### src/rtl/reg_rotator_pkg.sv
// Shared encodings for the register-exchange engine: step types and FSM states.
package reg_rotator_pkg;

    // Step type applied to every channel on each RUN edge.
    typedef enum logic [1:0] {
        MODE_HOLD = 2'b00,
        MODE_ROTL = 2'b01,
        MODE_ROTR = 2'b10,
        MODE_SWAP = 2'b11
    } mode_t;

    // Controller states.
    typedef enum logic [1:0] {
        ST_IDLE = 2'b00,
        ST_RUN  = 2'b01,
        ST_DONE = 2'b10
    } state_t;

endpackage

### src/rtl/reg_rotator_rot_step.sv
// Combinational next-value network: applies one rotate/swap/hold step to the
// whole channel vector. Every output channel is computed from the input vector
// only, so the caller gets a fully simultaneous update when it registers it.
module rot_step
    import reg_rotator_pkg::*;
#(
    parameter int WIDTH    = 8,
    parameter int CHANNELS = 4
) (
    input  logic [CHANNELS*WIDTH-1:0] ch_in,
    input  logic [1:0]                mode,
    output logic [CHANNELS*WIDTH-1:0] ch_out
);

    // Build the stepped vector; channels not touched by a mode keep their value.
    always_comb begin
        // NOTE: default assignment first so every path drives ch_out; no latch.
        ch_out = ch_in;
        case (mode_t'(mode))
            MODE_ROTL: begin
                for (int i = 0; i < CHANNELS; i++)
                    ch_out[((i + 1) % CHANNELS)*WIDTH +: WIDTH] = ch_in[i*WIDTH +: WIDTH];
            end
            MODE_ROTR: begin
                for (int i = 0; i < CHANNELS; i++)
                    ch_out[i*WIDTH +: WIDTH] = ch_in[((i + 1) % CHANNELS)*WIDTH +: WIDTH];
            end
            MODE_SWAP: begin
                // With odd CHANNELS the last channel has no partner and holds.
                for (int k = 0; k < CHANNELS / 2; k++) begin
                    ch_out[(2*k)*WIDTH     +: WIDTH] = ch_in[(2*k + 1)*WIDTH +: WIDTH];
                    ch_out[(2*k + 1)*WIDTH +: WIDTH] = ch_in[(2*k)*WIDTH     +: WIDTH];
                end
            end
            default: ; // MODE_HOLD: keep the default copy
        endcase
    end

endmodule

### src/rtl/reg_rotator.sv
// Register-exchange engine: CHANNELS registers of WIDTH bits that run a
// programmed number of simultaneous rotate/swap steps on command.
module reg_rotator
    import reg_rotator_pkg::*;
#(
    parameter int WIDTH    = 8,
    parameter int CHANNELS = 4,
    parameter int CNT_W    = 8
) (
    input  logic                      clk,
    input  logic                      rst,
    input  logic                      load,
    input  logic [CHANNELS*WIDTH-1:0] din,
    input  logic [1:0]                mode,
    input  logic                      start,
    input  logic [CNT_W-1:0]          steps,
    output logic                      busy,
    output logic                      done,
    output logic [CHANNELS*WIDTH-1:0] dout,
    output logic [CNT_W-1:0]          step_count
);

    state_t                    state;
    state_t                    state_nxt;
    logic [1:0]                mode_q;
    logic [CNT_W-1:0]          rem;
    logic [CHANNELS*WIDTH-1:0] stepped;

    rot_step #(
        .WIDTH    (WIDTH),
        .CHANNELS (CHANNELS)
    ) u_rot_step (
        .ch_in  (dout),
        .mode   (mode_q),
        .ch_out (stepped)
    );

    // State register.
    always_ff @(posedge clk or posedge rst) begin
        // NOTE: sequential state uses non-blocking assignment so every flop
        // samples pre-edge values regardless of process ordering.
        if (rst) state <= ST_IDLE;
        else     state <= state_nxt;
    end

    // Next-state logic: load wins over start in IDLE; RUN ends on the last step.
    always_comb begin
        state_nxt = state;
        case (state)
            ST_IDLE: begin
                if (!load && start)
                    state_nxt = (steps != '0) ? ST_RUN : ST_DONE;
            end
            ST_RUN: begin
                if (rem == CNT_W'(1))
                    state_nxt = ST_DONE;
            end
            ST_DONE: state_nxt = ST_IDLE;
            default: state_nxt = ST_IDLE;
        endcase
    end

    // Outputs decoded from the state register only, so no input reaches them combinationally.
    always_comb begin
        busy = (state == ST_RUN);
        done = (state == ST_DONE);
    end

    // Channel registers, latched command and step counters.
    always_ff @(posedge clk or posedge rst) begin
        if (rst) begin
            // NOTE: the channels are plain flops, not a RAM, so they are cleared
            // by reset along with the control state.
            dout       <= '0;
            mode_q     <= MODE_HOLD;
            rem        <= '0;
            step_count <= '0;
        end else begin
            case (state)
                ST_IDLE: begin
                    if (load) begin
                        dout <= din;
                    end else if (start) begin
                        mode_q <= mode;
                        rem    <= steps;
                    end
                end
                ST_RUN: begin
                    dout       <= stepped;
                    rem        <= rem - CNT_W'(1);
                    step_count <= step_count + CNT_W'(1);
                end
                default: ;
            endcase
        end
    end

endmodule

### config.mk
export PLATFORM = asap7
export DESIGN_NAME = reg_rotator
export DESIGN_NICKNAME = d
export VERILOG_FILES = /design/src/rtl/reg_rotator_pkg.sv /design/src/rtl/reg_rotator_rot_step.sv /design/src/rtl/reg_rotator.sv
export SDC_FILE = /design/constraint.sdc
export NUM_CORES = 1
export LEC_CHECK = 0
export ABC_AREA = 0
export BUFFER_PORTS_ARGS = -buffer_cell BUFx2_ASAP7_75t_R
export CAP_MARGIN = 5
export CELL_PAD_IN_SITES_DETAIL_PLACEMENT = 2
export CELL_PAD_IN_SITES_GLOBAL_PLACEMENT = 2
export CORE_MARGIN = 1
export CORE_UTILIZATION = 35
export CORNER = WC
export DETAILED_ROUTE_END_ITERATION = 12
export MAX_ROUTING_LAYER = M5
export PLACE_DENSITY_LB_ADDON = 0.1
export SYNTH_ARGS = -nofsm -noshare
export SYNTH_HDL_FRONTEND = slang
export SYNTH_HIERARCHICAL = 1
export SYNTH_MINIMUM_KEEP_SIZE = 0
export SYNTH_SLANG_ARGS = --single-unit
### constraint.sdc
# times in ps, capacitances in fF
create_clock -name clk -period 890 [get_ports clk]
set_clock_uncertainty 15 [all_clocks]
set_input_delay 133.5 -clock clk [delete_from_list [all_inputs] [get_ports clk]]
set_output_delay 133.5 -clock clk [all_outputs]
set_load 1 [all_outputs]
==> impl_metrics.py, run 1 <==
metrics = {
    "place": {
        "dpl_cell_area_um2": 65.14,
        "place_ws_ps": 366.6,
        "portBuffers": 87,
        "place_hpwl_um": 1135,
        "place.gp.congestion": 0.5710,
    },
    "sta": {
        "setup_violations": 0,
        "fin_tns_setup_ps": 0,
        "setup_slack_ps": 263.2,
        "worst_pin_slew_ps": 254.7,
        "max_slew_margin": 0.2041,
        "max_clock_freq_ghz": 1.595,
        "rsz0062_at_grt": "false",
        "period_needed_ps": 626.8,
        "drv_slew": 0,
        "period_share": 0.7042,
        "timing.final.hold_violations": 0,
    },
    "clock_tree": {
        "cts_tree": "built",
        "clockBufferDepth": 2,
        "cts_setup_buffers": 0,
        "cts_made_buffers": 5,
        "clkTransAtPathRegs_ps": 49,
        "cts_resized": 0,
        "clock_sinks": 52,
        "htreeDepth": 2,
        "clk_latency_ps": 91,
        "cts_root_buf": "BUFx4",
        "hold_buffers": 0,
    },
    "final_layout": {
        "num-fill-cells": 1048,
        "syn2layout_area_growth_pct": 15.97,
        "drive_gt1_frac": 0.3682,
        "fin_nets": 599,
        "diodes": 0,
        "final_cell_area_um2": 66.08,
    },
    "floorplan": {
        "initial_core_util": 0.3615,
        "fp.coreArea_um2": 157.6,
        "fp.dieW_um": 14.76,
        "ioPinCount": 88,
        "die_area_um2": 217.8,
        "die-height_um": 14.76,
        "placementRows": 46,
    },
    "setup_path": {
        "rr_startpoint": "mode_q[1]",
        "crit_required_ps": 742,
        "cp-end-kind": "primary output",
        "endpoint": "busy",
        "rrSetupSlack_ps": 358,
        "crit_type": "flip-flop to primary output",
        "cp-start-kind": "flip-flop",
        "r2r-end": "dout[28]",
        "r2r_cells": 7,
        "crit_start": "state[1]",
        "crit_arrival_ps": 478,
        "path_max_fanout": 47,
    },
    "pwr": {
        "ir_drop_v": 0.001698,
        "p_leak_nw": 630.0,
        "power_density_nw_per_um2": 6337,
    },
    "global_routing": {
        "overflow": 0,
        "grt_max_degree": 48,
        "grt_pass1_wl_um": 2522,
        "first_global_vias": 4540,
        "grtUsageTotal": 0.1207,
    },
    "routing": {
        "ant_nets": 0,
        "wire_per_inst_um": 2.540,
        "routed_wl_um": 1641,
        "dr_total_vias": 4709,
        "dr_wl_m4_um": 94,
        "drtPass1Iterations": 4,
        "vias_per_cell": 7.289,
        "wl_m3_um": 769,
        "drc": 0,
        "drt_iter0_markers": 160,
        "m2_length_um": 717,
    },
    "synth": {
        "yosys_warnings": 33,
        "netlist_instances": 441,
        "avgSynthCellArea_um2": 0.1292,
        "yosysSeqAreaShare": 0.3460,
        "synth.distinct_cells": 37,
        "syn-cell-area_um2": 56.98,
        "ys_seq_elements": 52,
    },
    "hold_path": {
        "hold_path_class": "primary input to flip-flop",
    },
    "outcome": {
        "status": "finished clean",
    },
    "run": {
        "drv_cap": 0,
    },
}
## cells in the mapped netlist
master | instances | area share
AND2x2 | 62 | 0.095
BUFx2 | 28 | 0.036
AOI211x1 | 2 | 0.0061
NAND2x1 | 2 | 0.0031
AOI221x1 | 1 | 0.0036
BUFx3 | 1 | 0.0015
DFFASRHQNx1 | 52 | 0.35
BUFx4f | 2 | 0.0041
XNOR2x2 | 5 | 0.014
TIEHIx1 | 1 | 0.00077
OA211x2 | 3 | 0.0061
OR3x1 | 2 | 0.0031
AOI21x1 | 2 | 0.0041
AND4x1 | 2 | 0.0036
AO32x1 | 5 | 0.010
BUFx12f | 1 | 0.0046
XNOR2x1 | 2 | 0.0061
OR2x2 | 3 | 0.0046
OA22x2 | 1 | 0.0026
AOI22x1 | 3 | 0.0077
AO221x1 | 31 | 0.079
OAI22x1 | 1 | 0.0026
BUFx6f | 6 | 0.015
AO21x1 | 56 | 0.086
AO22x1 | 33 | 0.076
OAI21x1 | 1 | 0.0020
AND3x1 | 38 | 0.058
AND2x4 | 8 | 0.020
INVx1 | 57 | 0.044
AND5x1 | 2 | 0.0041
NOR2x1 | 2 | 0.0031
INVx2 | 3 | 0.0031
AO21x2 | 14 | 0.025
OA21x2 | 2 | 0.0036
OR5x1 | 3 | 0.0061
OR4x1 | 3 | 0.0054
NAND3x1 | 1 | 0.0028
## how the worst min path moves through the flow
stage | startpoint | endpoint | cells after the start
3_3_place_gp | rem[3] | rem[3] | 1
3_5_place_dp | rem[3] | rem[3] | 1
6_report | steps[3] | rem[3] | 3
2_1_floorplan | rem[3] | rem[3] | 1
5_1_grt | steps[3] | rem[3] | 3
4_1_cts | steps[3] | rem[3] | 3
## per-stage QoR
stage / cells / hold WS, ps / util / total power [mW]
CTS: 646 / 52.56 / 0.4192 / 0.4217
finish: 646 / 53.63 / 0.4192 / 0.4187
global placement: 638 / 82.61 / 0.4133 / 0.3840
floorplan: 492 / 75.74 / - / 0.3494
detailed placement: 638 / 82.91 / 0.4133 / 0.3882
global route: 646 / 48.69 / 0.4192 / 0.4382
## metal layers
metal / up-vias / track usage / part of all wire
M4: 58 / 0.02020 / 0.057
M6: 0 / - / 0
M2: 2708 / 0.2214 / 0.44
M3: 214 / 0.1849 / 0.47
M1: 1729 / - / -
M7: - / - / 0
M5: 0 / 0.02413 / 0.037
## sequential cells by signal, indices dropped and copies added (netlist names)
| name | count |
|---|---|
| state | 2 |
| rem | 8 |
| mode_q | 2 |
| step_count | 8 |
| dout | 32 |
## placed cells by master, fill, tap and decap left out, drive strengths merged, types with 2 or more instances in the layout
cell type   n
AND5        2
BUF        98
OR5         3
NOR2        2
AOI211      2
OA21        2
AOI21       2
AO221      31
XNOR2       7
AND2       70
OR4         3
OR3         2
AO22       33
AND4        2
AO21       70
NAND2       2
OR2         3
INV        62
AO32        5
TIEHI      52
DFFASRHQN  52
AOI22       3
OA211       3
AND3       38
## power by group
part / switching, mW / leakage [nW] / internal, mW
sequential: 0.0133 / 118 / 0.0896
combinational: 0.142 / 495 / 0.140
clock: 0.0200 / 16.4 / 0.0130
total: 0.176 / 630 / 0.242
## kinds of logic after synthesis
family | Yosys count | share of synthesized area
and+or+nand+nor | 128 | 0.2098
DFF | 52 | 0.3460
AOI/OAI and AO/OA | 155 | 0.3150
buffers and inverters | 98 | 0.1082
xor gates and xnor gates | 7 | 0.02021
other | 1 | 0.0007677
## critical path, cell delays in order (launching register included)
cell	delay, ps
DFFASRHQNx1	101
BUFx2	135
NAND2x1	61
INVx1	45
BUFx2	39
## area by class of cell
class	count	area [um^2]	area share
well taps	92	2.683	0.04060
flip-flops and latches	52	19.71	0.2983
clock buffers	6	0.7144	0.01081
multi-input cells	290	31.06	0.4700
tie cells	52	2.274	0.03442
inverters	60	2.712	0.04104
clock inverters	2	0.2187	0.003310
repair buffers	92	6.707	0.1015
(Power assumes the default switching activity.)
==> run 2, diff against run 1 <==
--- a/config.mk
+++ b/config.mk
@@ -5,13 +5,13 @@
 export SDC_FILE = /design/constraint.sdc
 export NUM_CORES = 1
 export LEC_CHECK = 0
-export ABC_AREA = 0
+export ABC_AREA = 1
 export BUFFER_PORTS_ARGS = -buffer_cell BUFx2_ASAP7_75t_R
 export CAP_MARGIN = 5
 export CELL_PAD_IN_SITES_DETAIL_PLACEMENT = 2
 export CELL_PAD_IN_SITES_GLOBAL_PLACEMENT = 2
 export CORE_MARGIN = 1
-export CORE_UTILIZATION = 35
+export CORE_UTILIZATION = 34
 export CORNER = WC
 export DETAILED_ROUTE_END_ITERATION = 12
 export MAX_ROUTING_LAYER = M5
==> constraint.sdc (replaced) <==
# times in ps, capacitances in fF
create_clock -name clk -period 565 [get_ports clk]
set_clock_uncertainty 15 [all_clocks]
set_input_delay 84.75 -clock clk [delete_from_list [all_inputs] [get_ports clk]]
set_output_delay 84.75 -clock clk [all_outputs]
set_load 1 [all_outputs]
==> impl_metrics.py, run 2 <==
metrics = {
    "outcome": {
        "status": "finished clean",
    },
    "synth": {
        "yosysSeqAreaShare": 0.3154,
        "async_reset_ff_frac": 1.000,
        "netlist_instances": 470,
        "syn-cell-area_um2": 62.50,
        "yosys_warnings": 33,
        "yosys-top-cells-area": "DFFASRHQNx1 32%, NAND2x1 7.6%, AOI21x1 7.3%",
        "ys_seq_elements": 52,
        "synth.distinct_cells": 31,
        "yosysTopAreaCell": "DFFASRHQNx1",
        "synthFlopType": "DFFASRHQNx1",
        "synth.top_cell.area_share": 0.3154,
        "avgSynthCellArea_um2": 0.1330,
        "synth_most_common_cell": "INVx1",
        "yosys-top-cells-count": "63 x INVx1, 54 x NAND2x1, 52 x DFFASRHQNx1, 45 x NOR2x1",
    },
    "sta": {
        "max_clock_freq_ghz": 2.199,
        "fin_tns_setup_ps": 0,
        "drv_slew": 0,
        "period_needed_ps": 454.7,
        "setup_violations": 0,
        "period_share": 0.8048,
        "worst_pin_slew_ps": 257.1,
        "max_slew_margin": 0.1966,
        "rsz0062_at_grt": "false",
        "timing.final.hold_violations": 0,
    },
    "floorplan": {
        "initial_core_util": 0.3500,
        "fp.dieW_um": 15.56,
        "fp.coreArea_um2": 178.6,
        "die-height_um": 15.56,
        "placementRows": 49,
        "die_area_um2": 242.1,
        "ioPinCount": 88,
    },
    "place": {
        "portBuffers": 87,
        "dpl_cell_area_um2": 70.68,
        "place_hpwl_um": 1120,
        "place.gp.congestion": 0.5843,
    },
    "routing": {
        "m2_length_um": 610,
        "drt_iter0_markers": 50,
        "drtPass1Iterations": 3,
        "wire_per_inst_um": 2.102,
        "vias_per_cell": 6.288,
        "dr_wl_m4_um": 68,
        "ant_nets": 0,
        "dr_total_vias": 4383,
        "wl_m3_um": 737,
        "drc": 0,
        "routed_wl_um": 1465,
    },
    "setup_path": {
        "crit_required_ps": 606,
        "cpMaxStageDelayCell": "DFFASRHQNx1",
        "path_cells": "INVx2 -> AO21x2 -> INVx6 -> BUFx2 -> OAI21x1 -> OAI22x1",
        "crit_type": "flip-flop to flip-flop",
        "crit_arrival_ps": 496,
        "cp-start-kind": "flip-flop",
        "path_max_fanout": 33,
        "max_stage_delay_ps": 125,
        "cp-end-kind": "flip-flop",
    },
    "final_layout": {
        "reg_top3": "dout (32), rem (8), step_count (8)",
        "regMostFlops": "dout",
        "mostFrequentLayoutCells": "93 x BUFx2, 62 x INVx1, 54 x NAND2x1",
        "largest_reg_flops": 32,
        "diodes": 0,
        "syn2layout_area_growth_pct": 14.58,
        "drive_gt1_frac": 0.3205,
        "final_cell_area_um2": 71.62,
        "fin_nets": 644,
        "layout_commonest_cell": "BUFx2",
    },
    "clock_tree": {
        "cts_made_buffers": 5,
        "cts_tree": "built",
        "cts_root_buf": "BUFx4",
        "cts_setup_buffers": 0,
        "clkTransAtPathRegs_ps": 46,
        "htreeDepth": 2,
        "clock_sinks": 52,
        "clockBufferDepth": 2,
        "clk_latency_ps": 88,
    },
    "global_routing": {
        "grt_pass1_wl_um": 2392,
        "first_global_vias": 4647,
        "grt_max_degree": 53,
        "overflow": 0,
        "grtUsageTotal": 0.09993,
    },
    "hold_path": {
        "hold_path_class": "primary input to flip-flop",
    },
    "pwr": {
        "p_leak_nw": 640.5,
        "ir_drop_v": 0.002323,
        "power_density_nw_per_um2": 11450,
    },
    "run": {
        "drv_cap": 0,
    },
}
==> run 2: cell types whose count changed after synthesis, sizes merged, moves of 31 or more <==
| cell | delta |
|---|---|
| NAND2 | +78 |
| AND2 | -33 |
| AO221 | -31 |
| AO22 | -33 |
| OAI21 | +38 |
| AND3 | -33 |
| AOI21 | +37 |
| NOR2 | +48 |
| AO21 | -52 |
==> run 2: what timing repair did <==
action | 4_1_cts | 5_1_grt
hold buffers | 0 | 1
endpoints found under the hold margin | 0 | 1
resized for setup | 0 | 0
==> run 2: where the power goes <==
| part | total, mW | internal, mW | switching (mW) |
|---|---|---|---|
| combinational | 0.579 | 0.228 | 0.351 |
| clock | 0.0491 | 0.0204 | 0.0288 |
| sequential | 0.191 | 0.153 | 0.0383 |
| total | 0.820 | 0.401 | 0.418 |
==> run 2: cell type report <==
class / instances / area (um^2)
Multi-Input combinational cell: 321 / 35.28
Fill cell: 1155 / 107.0
Clock inverter: 1 / 0.07290
Inverter: 68 / 3.193
Tie cell: 52 / 2.274
Timing Repair Buffer: 98 / 7.436
Clock buffer: 7 / 0.7873
Sequential cell: 52 / 19.71
Tap cell: 98 / 2.858
==> run 2: metal layers <==
| metal | track usage | share of wire | up-vias |
|---|---|---|---|
| M6 | - | 0 | 0 |
| M1 | - | - | 1700 |
| M2 | 0.1696 | 0.42 | 2491 |
| M3 | 0.1624 | 0.50 | 143 |
| M7 | - | 0 | - |
| M4 | 0.02021 | 0.046 | 49 |
| M5 | 0.01948 | 0.033 | 0 |
==> run 2: cells by family after synthesis <==
| family | synth area share |
|---|---|
| simple gates | 0.2962 |
| compound gates | 0.2503 |
| buf+inv | 0.1194 |
| flops | 0.3154 |
| xor+xnor | 0.01796 |
| other cells | 0.0006998 |
==> run 2: path summary, 6_finish.rpt <==
| check | start | to | slack, ps | cells after the start |
|---|---|---|---|---|
| worst min-delay path | din[13] | dout[13] | 7 | 3 |
| max in group asynchronous | rst | dout[6] | 434 | 2 |
| worst max-delay path | state[1] | dout[20] | 110 | 6 |
| worst max register to register | state[1] | dout[20] | 110 | 6 |
| worst min register to register | dout[3] | dout[3] | 67 | 1 |
| min in group asynchronous | rst | step_count[2] | 39 | 2 |
==> run 2: critical path, delay by kind of cell (launching register included) <==
family | cells | cell delay, ps
buf+inv | 3 | 161
compound gates | 3 | 110
flops | 1 | 125
==> run 2: stage by stage <==
stage | instances | worst slack (ps) | utilization | hold slack (ps) | power (mW)
after floorplan | 521 | 179.0 | - | 64.44 | 0.7278
after global placement | 688 | 122.9 | 0.3958 | 66.63 | 0.7731
after detailed placement | 688 | 114.8 | 0.3958 | 67.94 | 0.7817
after CTS | 696 | 106.2 | 0.4006 | 2.789 | 0.8312
after global routing | 697 | 88.40 | 0.4010 | 0.4991 | 0.8665
final | 697 | 110.3 | 0.4010 | 6.765 | 0.8198
==> run 3, diff against run 2 <==
--- a/config.mk
+++ b/config.mk
@@ -11,7 +11,7 @@
 export CELL_PAD_IN_SITES_DETAIL_PLACEMENT = 2
 export CELL_PAD_IN_SITES_GLOBAL_PLACEMENT = 2
 export CORE_MARGIN = 1
-export CORE_UTILIZATION = 34
+export CORE_UTILIZATION = 35
 export CORNER = WC
 export DETAILED_ROUTE_END_ITERATION = 12
 export MAX_ROUTING_LAYER = M5
==> constraint.sdc (replaced) <==
# times in ps, capacitances in fF
create_clock -name clk -period 430 [get_ports clk]
set_clock_uncertainty 15 [all_clocks]
set_input_delay 64.5 -clock clk [delete_from_list [all_inputs] [get_ports clk]]
set_output_delay 64.5 -clock clk [all_outputs]
set_load 1 [all_outputs]
==> impl_metrics.py, run 3 (synthesis gave the netlist of run 2 again) <==
metrics = {
    "outcome": {
        "status": "finished clean",
    },
    "setup_path": {
        "crit_arrival_ps": 458,
        "cp_num_buf_inv": 1,
        "cpMaxStageDelayCell": "DFFASRHQNx1",
        "cp-end-kind": "flip-flop",
        "cp-start-kind": "flip-flop",
        "crit_required_ps": 472,
        "path_max_fanout": 13,
        "cp_top_family": "flip-flops",
        "max_stage_delay_ps": 127,
        "crit_type": "flip-flop to flip-flop",
        "path_cells": "NOR2x2 -> BUFx2 -> NOR2x1 -> OAI22x1",
        "rrSetupSlack_ps": 14,
    },
    "global_routing": {
        "grt_pass1_wl_um": 2449,
        "grtUsageTotal": 0.1077,
        "first_global_vias": 4772,
        "grt_max_degree": 33,
        "overflow": 0,
    },
    "final_layout": {
        "diodes": 0,
        "mostFrequentLayoutCells": "130 x BUFx2, 60 x INVx1, 54 x NAND2x1",
        "largest_reg_flops": 32,
        "drive_gt1_frac": 0.3731,
        "fin_nets": 691,
        "reg_top3": "dout (32), rem (8), step_count (8)",
        "layout_commonest_cell": "BUFx2",
        "syn2layout_area_growth_pct": 21.06,
        "utilization": 0.4306,
        "regMostFlops": "dout",
    },
    "routing": {
        "ant_nets": 0,
        "drtPass1Iterations": 3,
        "dr_total_vias": 4580,
        "vias_per_cell": 6.156,
        "drc": 0,
        "routed_wl_um": 1515,
        "wire_per_inst_um": 2.036,
        "drt_iter0_markers": 74,
    },
    "run": {
        "drv_cap": 0,
    },
    "clock_tree": {
        "clock_sinks": 52,
        "clkTransAtPathRegs_ps": 50,
        "clockBufferDepth": 2,
        "htreeDepth": 2,
        "cts_root_buf": "BUFx4",
        "cts_made_buffers": 5,
        "clk_latency_ps": 90,
        "cts_tree": "built",
    },
    "place": {
        "place_hpwl_um": 1167,
        "portBuffers": 87,
        "place.gp.congestion": 0.5839,
    },
    "sta": {
        "max_clock_freq_ghz": 2.406,
        "fin_tns_setup_ps": 0,
        "period_share": 0.9667,
        "setup_violations": 0,
        "rsz0062_at_grt": "false",
        "holdWs_ps": 6.420,
        "max_slew_margin": 0.3561,
        "timing.final.hold_violations": 0,
        "period_needed_ps": 415.7,
        "worst_pin_slew_ps": 206.1,
        "drv_slew": 0,
    },
    "floorplan": {
        "fp.dieW_um": 15.36,
        "fp.coreArea_um2": 175.7,
        "initial_core_util": 0.3556,
        "ioPinCount": 88,
        "die-height_um": 15.36,
        "placementRows": 49,
        "die_area_um2": 236.0,
    },
    "pwr": {
        "power_density_nw_per_um2": 14600,
        "ir_drop_v": 0.002844,
        "p_leak_nw": 700.2,
    },
    "hold_path": {
        "hold_path_class": "primary input to flip-flop",
    },
}
run 3: where the power goes:
| group | total (mW) | internal, mW | switching, mW |
|---|---|---|---|
| clock | 0.0611 | 0.0197 | 0.0414 |
| combinational | 0.796 | 0.321 | 0.474 |
| sequential | 0.248 | 0.201 | 0.0468 |
| total | 1.10 | 0.542 | 0.563 |
run 3: cell type report:
class / instances / area [um^2]
Clock buffer: 5 / 0.5103
Clock inverter: 3 / 0.4666
Fill cell: 1187 / 100.1
Inverter: 68 / 3.222
Multi-Input combinational cell: 321 / 35.28
Sequential cell: 52 / 19.71
Tap cell: 98 / 2.858
Tie cell: 52 / 2.274
Timing Repair Buffer: 145 / 11.34
run 3: worst reg2reg max path: stages, from the launching register on:
cell and delay [ps]:
DFFASRHQNx1 127, NOR2x2 60, BUFx2 95, NOR2x1 55, OAI22x1 30
run 3: what timing repair did:
action / in CTS / in global routing
gates resized for setup: 1 / 2
hold endpoints to repair: 58 / 0
hold buffers: 34 / 0
setup buffers: 5 / 0
setup endpoints to repair: 4 / 20
run 3: per-stage QoR:
step           area, um^2  power, mW  worst slack [ps]  cells
2_1_floorplan       64.74     0.9561             43.98    521
3_3_place_gp        71.66      1.033             11.61    698
3_5_place_dp        71.66      1.043             6.230    698
4_1_cts             75.64      1.119             1.327    744
5_1_grt             75.67      1.164             2.150    744
6_report            75.67      1.105             14.33    744
run 3: worst paths after layout:
check | startpoint | end | cells past startpoint
setup / recovery | state[0] | dout[23] | 4
hold / removal | steps[6] | rem[6] | 4
min in group asynchronous | rst | dout[27] | 3
setup reg to reg | state[0] | dout[23] | 4
max in group asynchronous | rst | dout[31] | 4
hold reg to reg | dout[12] | dout[12] | 1
run 3: per-layer routing:
| layer | wire length [um] | vias up | GRT usage |
|---|---|---|---|
| M7 | 0 | - | - |
| M5 | 53 | 0 | 0.01966 |
| M1 | - | 1794 | - |
| M2 | 595 | 2577 | 0.1747 |
| M6 | 0 | 0 | - |
| M4 | 78 | 55 | 0.02249 |
| M3 | 787 | 154 | 0.1822 |
